[src/rtl/parity_reader_if.sv]
// Writer-to-reader word link plus the consumer-side valid/ready read port of parity_reader.
interface parity_reader_if #(
    parameter int DWIDTH = 10
);
    logic              vld;
    logic [DWIDTH:0]   in;
    logic [DWIDTH-1:0] dout;
    logic              dout_valid;
    logic              dout_ready;

    modport master (
        output vld, in, dout_ready,
        input  dout, dout_valid
    );

    modport slave (
        input  vld, in, dout_ready,
        output dout, dout_valid
    );
endinterface

[src/rtl/parity_reader.sv]
// Parity-checks writer words and queues good ones in a FWFT FIFO; a pushed word is at dout from the push edge.
// Backpressure: dout_ready stalls the FIFO; a good word arriving when full with no pop is dropped and ovf latches.
module parity_reader #(
    parameter int DWIDTH = 10,
    parameter int VWIDTH = 4,
    parameter int DEPTH  = 4
) (
    input  logic                     clk,
    input  logic                     rst_n,
    input  logic                     clear,
    parity_reader_if.slave           bus,
    output logic [VWIDTH-1:0]        cnt,
    output logic [VWIDTH-1:0]        err_cnt,
    output logic                     par_err,
    output logic                     ovf,
    output logic [$clog2(DEPTH):0]   level
);
    localparam int AW = $clog2(DEPTH);
    localparam int LW = AW + 1;

    logic [DWIDTH-1:0] mem [DEPTH];
    logic [AW-1:0]     rd_ptr;
    logic [AW-1:0]     wr_ptr;

    logic parity_ok;
    logic good;
    logic bad;
    logic full;
    logic pop;
    logic push;
    logic drop;

    assign parity_ok = (bus.in[DWIDTH] == ^bus.in[DWIDTH-1:0]);
    assign good      = bus.vld && parity_ok;
    assign bad       = bus.vld && !parity_ok;
    assign full      = (level == LW'(DEPTH));
    assign pop       = bus.dout_valid && bus.dout_ready;
    // A pop in the same cycle frees the slot the full-FIFO push needs.
    assign push      = good && (!full || pop);
    assign drop      = good && full && !pop;

    assign bus.dout_valid = (level != '0);
    assign bus.dout       = bus.dout_valid ? mem[rd_ptr] : '0;

    always_ff @(posedge clk) begin
        if (push && !clear) begin
            mem[wr_ptr] <= bus.in[DWIDTH-1:0];
        end
    end

    always_ff @(posedge clk or negedge rst_n) begin
        if (!rst_n) begin
            rd_ptr  <= '0;
            wr_ptr  <= '0;
            level   <= '0;
            cnt     <= '0;
            err_cnt <= '0;
            par_err <= 1'b0;
            ovf     <= 1'b0;
        end else if (clear) begin
            rd_ptr  <= '0;
            wr_ptr  <= '0;
            level   <= '0;
            cnt     <= '0;
            err_cnt <= '0;
            par_err <= 1'b0;
            ovf     <= 1'b0;
        end else begin
            par_err <= bad;
            if (bad && (err_cnt != '1)) begin
                err_cnt <= err_cnt + 1'b1;
            end
            if (pop) begin
                rd_ptr <= rd_ptr + 1'b1;
            end
            if (push) begin
                wr_ptr <= wr_ptr + 1'b1;
                cnt    <= cnt + 1'b1;
            end
            if (push && !pop) begin
                level <= level + 1'b1;
            end else if (pop && !push) begin
                level <= level - 1'b1;
            end
            if (drop) begin
                ovf <= 1'b1;
            end
        end
    end
endmodule
[src/flat_wrapper.sv]
// flat-port wrapper written by rule: the top's interface ports become plain ports
module parity_reader_flat 
#(
    parameter int DWIDTH = 10,
    parameter int VWIDTH = 4,
    parameter int DEPTH  = 4
)
  (clk, rst_n, clear, cnt, err_cnt, par_err, ovf, level, bus_vld, bus_in, bus_dout_ready, bus_dout, bus_dout_valid);
  parity_reader_if #(.DWIDTH(DWIDTH)) bus_i ();
  input  logic clk;
  input  logic rst_n;
  input  logic clear;
  output logic [VWIDTH-1:0] cnt;
  output logic [VWIDTH-1:0] err_cnt;
  output logic par_err;
  output logic ovf;
  output logic [$clog2(DEPTH):0] level;
  input wire logic [$bits(bus_i.vld)-1:0] bus_vld;
  input wire logic [$bits(bus_i.in)-1:0] bus_in;
  input wire logic [$bits(bus_i.dout_ready)-1:0] bus_dout_ready;
  output wire logic [$bits(bus_i.dout)-1:0] bus_dout;
  output wire logic [$bits(bus_i.dout_valid)-1:0] bus_dout_valid;
  assign bus_i.vld = bus_vld;
  assign bus_i.in = bus_in;
  assign bus_i.dout_ready = bus_dout_ready;
  assign bus_dout = bus_i.dout;
  assign bus_dout_valid = bus_i.dout_valid;
  parity_reader #(.DWIDTH(DWIDTH), .VWIDTH(VWIDTH), .DEPTH(DEPTH)) u_core (.clk(clk), .rst_n(rst_n), .clear(clear), .bus(bus_i), .cnt(cnt), .err_cnt(err_cnt), .par_err(par_err), .ovf(ovf), .level(level));
endmodule
[config.mk]
export PLATFORM = asap7
export DESIGN_NAME = parity_reader_flat
export DESIGN_NICKNAME = d
export VERILOG_FILES = /design/src/rtl/parity_reader_if.sv /design/src/rtl/parity_reader.sv /design/src/flat_wrapper.sv
export SDC_FILE = /design/constraint.sdc
export NUM_CORES = 1
export LEC_CHECK = 0
export ABC_CLOCK_PERIOD_IN_PS = 250
export BUFFER_PORTS_ARGS = -buffer_cell BUFx2_ASAP7_75t_R
export CAP_MARGIN = 20
export CORE_MARGIN = 1.5
export CORE_UTILIZATION = 53
export CORNER = BC
export CTS_CLUSTER_DIAMETER = 30
export DETAILED_ROUTE_END_ITERATION = 12
export PLACE_DENSITY = 0.79
export SETUP_SLACK_MARGIN = 30.0
export SLEW_MARGIN = 10
export SYNTH_ARGS = -nofsm -noshare
export SYNTH_HDL_FRONTEND = slang
export SYNTH_SLANG_ARGS = --single-unit
[constraint.sdc]
# times in ps, capacitances in fF
create_clock -name clk -period 250 [get_ports clk]
set_clock_uncertainty 15 [all_clocks]
set_input_delay 25 -clock clk [delete_from_list [all_inputs] [get_ports clk]]
set_output_delay 25 -clock clk [all_outputs]
set_load 3 [all_outputs]
==> flow_summary_export.csv, run 1 <==
group,metric,value,unit
setup_path,slowest_stage,"DFFASRHQNx1",
grt,grt_overflow_total,0,
synthesis,ys_warn_count,1,
floorplan,dieHeight,11.9,um
pwr,p_int,1210,uW
clocking,cts_buffers,9,
setup_path,crit_chain,"BUFx3, BUFx6f, NAND2x1, OA211x2, OA21x2, BUFx2",
clocking,cts.sinks,57,
sta,fin_ws,15.2,ps
routing,via_count,3161,
setup_path,critPathMaxFanout,14,
place,dp_hpwl,553,um
place,numPortBuffers,39,
sta,slew_headroom,0.828,
pwr,power_frac_comb,0.470,
pwr,ir_drop,9.52,mV
routing,wl_per_cell,1.66,um
final_layout,syn_to_final_growth,29.9,%
final_layout,seqCellArea,18.1,sq um
setup_path,crit_arrival,195,ps
setup_path,ff2ff_setup_slack,23,ps
sta,period_needed,235,ps
clocking,clock_path_buffers,2,
final_layout,drive_gt1_frac,0.434,
routing,via_per_inst,6.27,
synthesis,syn_inst,323,
setup_path,start_kind,"register",
floorplan,ios,40,
place,pre_cts_ws,-19.0,ps
setup_path,critPathCaptureType,"output pin",
pwr,switching_power,606,uW
synthesis,yosysTopAreaCellShare,0.277,
pwr,power_frac_seq,0.334,
clocking,cts_tree,"built",
pwr,fin_total_pwr,1820,uW
pwr,power.leakage,0.0346,uW
floorplan,core,76.5,sq um
routing,drt_wl_total,835,um
floorplan,rows,32,
synthesis,syn_area,42.2,sq um
floorplan,die_area,142,sq um
pwr,clock_power_share,0.196,
flow_run,drv_cap,0,
place,gp_congestion,0.509,
clocking,clkLatencyLatePin,45,ps
routing,first_pass_iters,4,
synthesis,async_flop_share,0.298,
clocking,clkTransAtPathRegs,23,ps
sta,max_freq,4260,MHz
clocking,htreeDepth,3,
setup_path,worstSetupPathType,"register to output pin",
final_layout,multiInputGateArea,20.9,sq um
place,post-place-cells,450,
routing,ant_nets,0,
pwr,powerDensity,33100,nW/um^2
sta,rsz0062_at_grt,"true",
worst_hold_path,hold_class,"input port to asynchronous set/reset pin",
synthesis,ys_seq_area_frac,0.429,
pwr,p_sw_frac,0.334,
final_layout,fillers,369,
sta,hold_viol_final,0,
floorplan,dieWidth,11.9,um
floorplan,start_util,0.551,
synthesis,yosys-top-cells-count,"40 x DFFHQNx1, 40 x INVx1, 36 x AO21x1, 36 x NAND2x1, 32 x NOR2x1",
final_layout,nets,452,
synthesis,synthTopCellsByArea,"DFFHQNx1 28%, DFFASRHQNx1 15%, AO21x1 7.5%",
sta,maxSlewViolCount,0,
synthesis,synth_seq_cells,57,
sta,worst_slew_pin_slew,55.1,ps
routing,drcViolationCount,0,
final_layout,stdcell_count,504,
sta,setup_violations,0,
setup_path,required,210,ps
synthesis,synth_top_cell_by_area,"DFFHQNx1",
grt,grt_pass1_wl,1290,um
clocking,ctsRootBufferMaster,"BUFx2",
synthesis,yosysUniqueCellTypes,28,
setup_path,max_stage_delay,46,ps
outcome,status,"finished clean",
grt,grt_usage,0.0714,
grt,grt_max_degree,28,
synthesis,synth_flop_cell,"DFFHQNx1",
routing,drtIter0Drc,73,
sta,min_period_over_period,0.939,
grt,first_global_vias,2863,
synthesis,syn_avg_cell_area,0.131,sq um
final_layout,antenna_cells,0,
==> power groups by stage <==
stage	Combinational, uW	Sequential [uW]	Clock [uW]
detailed placement	783	617	0
floorplan	610	611	0
global route	892	614	370
global placement	776	614	0
CTS	823	604	357
finish	853	606	357
==> layout make-up <==
class / instances / share of cell area
well taps: 64 / 0.0341
clock inverters: 1 / 0.00133
inverters: 40 / 0.0327
flip-flops and latches: 57 / 0.331
tie cells: 17 / 0.0136
multi-input cells: 205 / 0.381
clock buffers: 15 / 0.0399
repair buffers: 105 / 0.166
==> routing by layer <==
layer | vias to the layer above | wire, um | share of wire | global-route usage
M6 | 0 | 0 | 0 | 0
M3 | 188 | 406 | 0.49 | 0.142
M4 | 34 | 85 | 0.10 | 0.0187
M2 | 1677 | 312 | 0.37 | 0.160
M5 | 0 | 30 | 0.036 | 0.0267
M1 | 1262 | - | - | -
M7 | - | 0 | 0 | 0
==> stage by stage <==
stage          TNS, ps  instance area, sq um  hold WS, ps   util
2_1_floorplan    -25.5                  43.1        -6.90      -
3_3_place_gp      -189                  48.9         17.5  0.639
3_5_place_dp      -213                  48.9         17.7  0.639
4_1_cts              0                  53.6         2.55  0.700
5_1_grt              0                  54.8         2.60  0.716
6_report             0                  54.8         3.23  0.716
==> sequential cells by signal, summed over array words and instances (netlist names) <==
signal and flops:
u_core.mem 40, u_core.cnt 4, u_core.err_cnt 4, u_core.level 3, u_core.rd_ptr 2, u_core.wr_ptr 2
u_core.ovf 1, u_core.par_err 1
==> cell usage in the layout, fill, tap and decap left out, types with 3 or more instances in the layout <==
cell and n:
BUFx2 73, DFFHQNx1 40, INVx1 37, AO21x1 36, NAND2x1 35, NOR2x1 32, BUFx3 29, OA211x2 21
OA21x2 21, DFFASRHQNx1 17, TIEHIx1 17, XNOR2x2 12, BUFx6f 11, OR3x1 7, AND3x1 7, AND2x2 5
OR4x1 4, OAI21x1 4, INVx2 3, AND4x1 3, OR2x2 3
==> logic make-up (layout without fill, tap and decap cells) <==
group	after synthesis	after routing	synth area share
other	1	17	0.00104
XOR/XNOR	15	15	0.0577
AO/OA/AOI/OAI	87	87	0.212
buffers and inverters	60	161	0.0792
adder cells (fa/ha/maj)	1	1	0.00484
AND/OR/NAND/NOR	102	102	0.216
flip-flops	57	57	0.429
==> path summary, 6_finish.rpt <==
check | from | end | cells after the start
min | rst_n | u_core.err_cnt[2] | 4
min in group clk | bus_in[2] | u_core.mem[1][2] | 4
max in group asynchronous | rst_n | u_core.rd_ptr[0] | 4
max reg2reg | u_core.level[1] | u_core.level[2] | 9
max | u_core.rd_ptr[1] | bus_dout[7] | 6
min reg2reg | u_core.err_cnt[3] | u_core.err_cnt[3] | 1
==> critical path, delay by kind of cell, from the launching register on <==
family          cells  cell delay [ps]
buf+inv             3               53
compound gates      2               42
flops               1               46
simple gates        1                7
==> what timing repair did <==
item | in CTS | in global routing
setup buffers | 5 | 5
endpoints found under the hold margin | 65 | 0
pin swaps | 6 | 8
resized for setup | 8 | 14
setup endpoints to repair | 12 | 13
cloned | 0 | 3
hold buffers | 25 | 0
(Power assumes the default switching activity.)
==> run 2: changes to the inputs <==
--- a/config.mk
+++ b/config.mk
@@ -14,6 +14,7 @@
 export CTS_CLUSTER_DIAMETER = 30
 export DETAILED_ROUTE_END_ITERATION = 12
 export PLACE_DENSITY = 0.79
+export REMOVE_ABC_BUFFERS = 1
 export SETUP_SLACK_MARGIN = 30.0
 export SLEW_MARGIN = 10
 export SYNTH_ARGS = -nofsm -noshare
==> run 2 against run 1 <==
Against the previous run: via count increased by 2.5%; cell count down 0.79%; critical path depth increased by 2; hold slack got worse by 0.11 ps; setup slack better by 0.70 ps; largest power group unchanged.
==> flow_summary_export.csv, run 2 (synthesis results as in run 1) <==
group,metric,value,unit
sta,maxSlewViolCount,0,
setup_path,r2r_start,"u_core.level[0]",
routing,wl_per_cell,1.70,um
grt,gr-usage-m4,0.0268,
floorplan,core,76.5,sq um
place,pre_cts_ws,-21.2,ps
grt,grt_usage,0.0740,
setup_path,required,268,ps
clocking,clkTransAtPathRegs,22,ps
routing,ant_nets,0,
sta,worst_slew_pin_slew,55.4,ps
floorplan,dieHeight,11.9,um
final_layout,drive_gt1_frac,0.429,
sta,slew_headroom,0.827,
routing,via_count,3239,
floorplan,ios,40,
grt,first_global_vias,3017,
final_layout,regMostFlops,"u_core.mem",
routing,drtIter0Drc,84,
floorplan,start_util,0.551,
final_layout,fillers,380,
sta,period_needed,234,ps
routing,via_per_inst,6.48,
setup_path,crit_chain,"INVx2, OR3x1, NAND2x1, AND3x2, FAx1, INVx1, OR4x1, OAI21x1",
place,gp_congestion,0.534,
outcome,status,"finished clean",
floorplan,dieWidth,11.9,um
sta,hold_viol_final,0,
pwr,ir_drop,8.22,mV
clocking,htreeDepth,3,
clocking,cts.sinks,57,
floorplan,die_area,142,sq um
worst_hold_path,hold_class,"input port to asynchronous set/reset pin",
grt,busiest_layer,"M2",
sta,fin_ws,15.9,ps
final_layout,final_common_cell,"BUFx2",
final_layout,nets,448,
setup_path,critPathMaxFanout,3,
setup_path,worstSetupPathType,"register to register",
clocking,clock_path_buffers,2,
sta,min_period_over_period,0.937,
floorplan,rows,32,
place,numPortBuffers,39,
setup_path,r2r-end,"u_core.level[1]",
sta,max_freq,4270,MHz
place,placed_cell_area,48.8,sq um
place,post-place-cells,451,
final_layout,stdcell_count,500,
setup_path,slowest_stage,"DFFASRHQNx1",
routing,drcViolationCount,0,
grt,grt_overflow_total,0,
setup_path,ff2ff_setup_slack,16,ps
pwr,powerDensity,32300,nW/um^2
grt,grt_pass1_wl,1340,um
final_layout,largest_reg_flops,40,
clocking,cts_buffers,9,
sta,setup_tns,0,ps
final_layout,antenna_cells,0,
setup_path,crit_arrival,253,ps
pwr,fin_total_pwr,1730,uW
flow_run,drv_cap,0,
setup_path,start_kind,"register",
sta,setup_violations,0,
final_layout,final_cell_mix,"72 x BUFx2, 40 x DFFHQNx1, 37 x INVx1",
routing,drt_wl_total,850,um
clocking,ctsRootBufferMaster,"BUFx2",
grt,m2_usage,0.161,
pwr,power.leakage,0.0328,uW
setup_path,r2r_cells,8,
final_layout,top_regs,"u_core.mem (40), u_core.cnt (4), u_core.err_cnt (4)",
place,dp_hpwl,541,um
clocking,clkLatencyLatePin,45,ps
clocking,cts_tree,"built",
setup_path,critPathCaptureType,"register",
final_layout,fin_area,53.5,sq um
final_layout,syn_to_final_growth,26.9,%
setup_path,max_stage_delay,48,ps
grt,use_m3,0.150,
sta,rsz0062_at_grt,"true",
grt,grt_max_degree,22,
routing,first_pass_iters,3,
## run 2: layout make-up
| cell class | instances | area, sq um | share of cell area |
|---|---|---|---|
| Clock buffer | 13 | 1.52 | 0.0283 |
| Clock inverter | 3 | 0.219 | 0.00408 |
| Inverter | 40 | 1.79 | 0.0335 |
| Multi-Input combinational cell | 205 | 20.9 | 0.390 |
| Sequential cell | 57 | 18.1 | 0.338 |
| Tap cell | 64 | 1.87 | 0.0349 |
| Tie cell | 17 | 0.744 | 0.0139 |
| Timing Repair Buffer | 101 | 8.41 | 0.157 |
## run 2: critical path, delay by kind of cell (launching register included)
family,cells,cell delay [ps]
compound gates,1,7
buf+inv,2,18
flops,1,48
simple gates,4,97
fa+ha+maj,1,37
## run 2: layer usage
layer / wire [um] / up-vias / share of wire
M1: - / 1257 / -
M2: 308 / 1746 / 0.36
M3: 417 / 202 / 0.49
M4: 97 / 34 / 0.11
M5: 27 / 0 / 0.032
M6: 0 / 0 / 0
M7: 0 / - / 0
## run 2: repair_timing
item | in CTS | in global routing
pin swaps | 6 | 11
setup buffers | 3 | 5
resized for setup | 5 | 9
setup endpoints to repair | 13 | 16
cloned | 1 | 2
endpoints found under the hold margin | 65 | 0
hold buffers | 22 | 0
## run 2: worst max-delay path by stage
stage                          startpoint              end  slack (ps)  depth (start not counted)
final                     u_core.level[0]  u_core.level[1]          16                          8
after global routing      u_core.level[2]  u_core.level[1]          10                          8
after CTS                 u_core.level[1]  u_core.level[1]          18                          8
after detailed placement        bus_in[0]  u_core.level[1]         -21                         10
after global placement          bus_in[0]  u_core.level[1]         -16                         10
after floorplan           u_core.level[0]  u_core.level[1]         -37                          8
## run 2: where the power goes
group          internal [uW]  leakage, uW  switching (uW)
sequential               510      0.00743            95.2
clock                    148      0.00135             138
combinational            460       0.0240             377
## run 2: metrics by stage
step	util	hold WS, ps
after floorplan	-	-6.90
after global placement	0.638	16.8
after detailed placement	0.638	17.4
after CTS	0.688	2.23
after global routing	0.700	0.617
final	0.700	3.12
==> run 3: changes to the inputs <==
--- a/config.mk
+++ b/config.mk
@@ -13,6 +13,7 @@
 export CORNER = BC
 export CTS_CLUSTER_DIAMETER = 30
 export DETAILED_ROUTE_END_ITERATION = 12
+export MAX_ROUTING_LAYER = M5
 export PLACE_DENSITY = 0.79
 export REMOVE_ABC_BUFFERS = 1
 export SETUP_SLACK_MARGIN = 30.0
==> run 3 against run 2 <==
Against the previous run: utilization grew 1.6 points; combinational power grew 2%; setup slack gained 1.3 ps; count of clock-buffer cells in the layout grew 2; non-clock buffer count grew 2; critical path type is now register to output pin; critical endpoint is now bus_dout[8]; largest cell class unchanged; highest routed layer unchanged.
==> flow_summary_export.csv, run 3 (synthesis results as in run 1) <==
group,metric,value,unit
setup_path,start_kind,"register",
clocking,clkTransAtPathRegs,23,ps
routing,wirelength_m2,325,um
clocking,cts.sinks,57,
floorplan,start_util,0.551,
place,placed_cell_area,48.7,sq um
sta,rsz0062_at_grt,"true",
place,post-place-cells,450,
setup_path,r2r-end,"u_core.level[1]",
routing,wl_m3,430,um
clocking,clkLatencyLatePin,44,ps
flow_run,drv_cap,0,
final_layout,drive_gt1_frac,0.443,
routing,wl_m4,81,um
final_layout,nets,450,
setup_path,critPathMaxFanout,5,
routing,first_pass_iters,3,
place,numPortBuffers,39,
final_layout,stdcell_count,502,
clocking,ctsRootBufferMaster,"BUFx2",
grt,grt_overflow_total,0,
final_layout,fin_area,54.8,sq um
floorplan,dieWidth,11.9,um
sta,max_freq,4290,MHz
outcome,status,"finished clean",
final_layout,final_cell_mix,"67 x BUFx2, 40 x DFFHQNx1, 38 x INVx1",
clocking,clock_path_buffers,2,
sta,setup_violations,0,
floorplan,ios,40,
routing,ant_nets,0,
setup_path,crit_arrival,193,ps
pwr,power_frac_seq,0.337,
setup_path,slowest_stage,"DFFASRHQNx1",
routing,via_per_inst,6.33,
floorplan,dieHeight,11.9,um
pwr,ir_drop,9.48,mV
pwr,powerDensity,33000,nW/um^2
clocking,cts_tree,"built",
final_layout,top_regs,"u_core.mem (40), u_core.cnt (4), u_core.err_cnt (4)",
final_layout,seqCellArea,18.1,sq um
floorplan,core,76.5,sq um
pwr,clock_power_share,0.191,
sta,worst_slew_pin_slew,54.9,ps
place,gp_congestion,0.565,
final_layout,final_common_cell,"BUFx2",
grt,grt_max_degree,42,
setup_path,max_stage_delay,45,ps
routing,drcViolationCount,0,
grt,grt_usage,0.0949,
pwr,power_frac_comb,0.471,
final_layout,largest_reg_flops,40,
final_layout,utilization,0.716,
place,dp_hpwl,545,um
floorplan,rows,32,
grt,first_global_vias,2997,
routing,drtIter0Drc,48,
setup_path,critPathCaptureType,"output pin",
final_layout,regMostFlops,"u_core.mem",
final_layout,syn_to_final_growth,29.9,%
pwr,p_sw_frac,0.339,
routing,via_count,3176,
setup_path,ff2ff_setup_slack,20,ps
sta,maxSlewViolCount,0,
setup_path,r2r_start,"u_core.level[2]",
sta,min_period_over_period,0.932,
sta,hold_viol_final,0,
setup_path,r2r_cells,8,
worst_hold_path,hold_class,"input port to asynchronous set/reset pin",
final_layout,fillers,371,
routing,drt_wl_total,867,um
clocking,htreeDepth,3,
pwr,fin_total_pwr,1810,uW
pwr,power.leakage,0.0348,uW
pwr,p_int,1190,uW
routing,wl_per_cell,1.73,um
setup_path,crit_chain,"BUFx3, BUFx6f, NAND2x1, OA211x2, OA21x2, BUFx2",
final_layout,multiInputGateArea,21.2,sq um
grt,grt_pass1_wl,1320,um
sta,slew_headroom,0.829,
sta,period_needed,233,ps
setup_path,worstSetupPathType,"register to output pin",
floorplan,die_area,142,sq um
setup_path,required,210,ps
clocking,cts_buffers,9,
pwr,switching_power,613,uW
sta,holdWs,3.02,ps
final_layout,antenna_cells,0,
-- run 3: cell types whose count changed in the layout (fill, tap and decap cells not counted), sizes merged --
| cell | previous run | this run |
|---|---|---|
| INV | 43 | 41 |
| BUF | 114 | 118 |
-- run 3: area by class of cell --
class | count | share of cell area
well taps | 64 | 0.0341
flip-flops and latches | 57 | 0.331
multi-input cells | 205 | 0.388
tie cells | 17 | 0.0136
clock inverters | 1 | 0.00133
clock buffers | 15 | 0.0386
repair buffers | 103 | 0.162
inverters | 40 | 0.0325
-- run 3: power groups by stage --
stage	logic, uW	clock network [uW]	registers [uW]
6_report	852	345	610
5_1_grt	889	356	616
4_1_cts	805	347	603
3_5_place_dp	781	0	616
3_3_place_gp	773	0	614
2_1_floorplan	571	0	626
-- run 3: worst max-delay path by stage --
stage | start | endpoint
after detailed placement | bus_in[0] | u_core.level[1]
after CTS | u_core.level[2] | u_core.level[1]
after global routing | u_core.rd_ptr[1] | bus_dout[8]
after global placement | bus_in[0] | u_core.level[1]
final | u_core.rd_ptr[1] | bus_dout[8]
after floorplan | u_core.level[0] | u_core.level[1]
-- run 3: routing by layer --
layer  share of wire  vias to the layer above  GRT usage
M3              0.50                      184      0.146
M4             0.093                       30     0.0233
M1                 -                     1260          -
M6                 0                        0          -
M2              0.37                     1702      0.161
M5             0.033                        0     0.0249
M7                 0                        -          -
-- run 3: critical path: cells and delay by family (launching register included) --
family,cells,cell delay (ps)
AND/OR/NAND/NOR,1,6
AO/OA/AOI/OAI,2,44
buffers and inverters,3,51
flip-flops,1,45
-- run 3: what timing repair did --
| item | in CTS | in global routing |
|---|---|---|
| endpoints found under the setup margin | 13 | 22 |
| pin swaps | 5 | 6 |
| resized for setup | 5 | 27 |
| hold buffers | 24 | 0 |
| cloned | 0 | 6 |
| setup buffers | 1 | 5 |
| hold endpoints to repair | 65 | 0 |
-- run 3: through the flow --
| stage | worst slack [ps] | setup TNS, ps |
|---|---|---|
| 2_1_floorplan | -37.2 | -242 |
| 3_3_place_gp | -16.1 | -147 |
| 3_5_place_dp | -20.4 | -204 |
| 4_1_cts | 18.2 | 0 |
| 5_1_grt | 11.4 | 0 |
| 6_report | 17.1 | 0 |
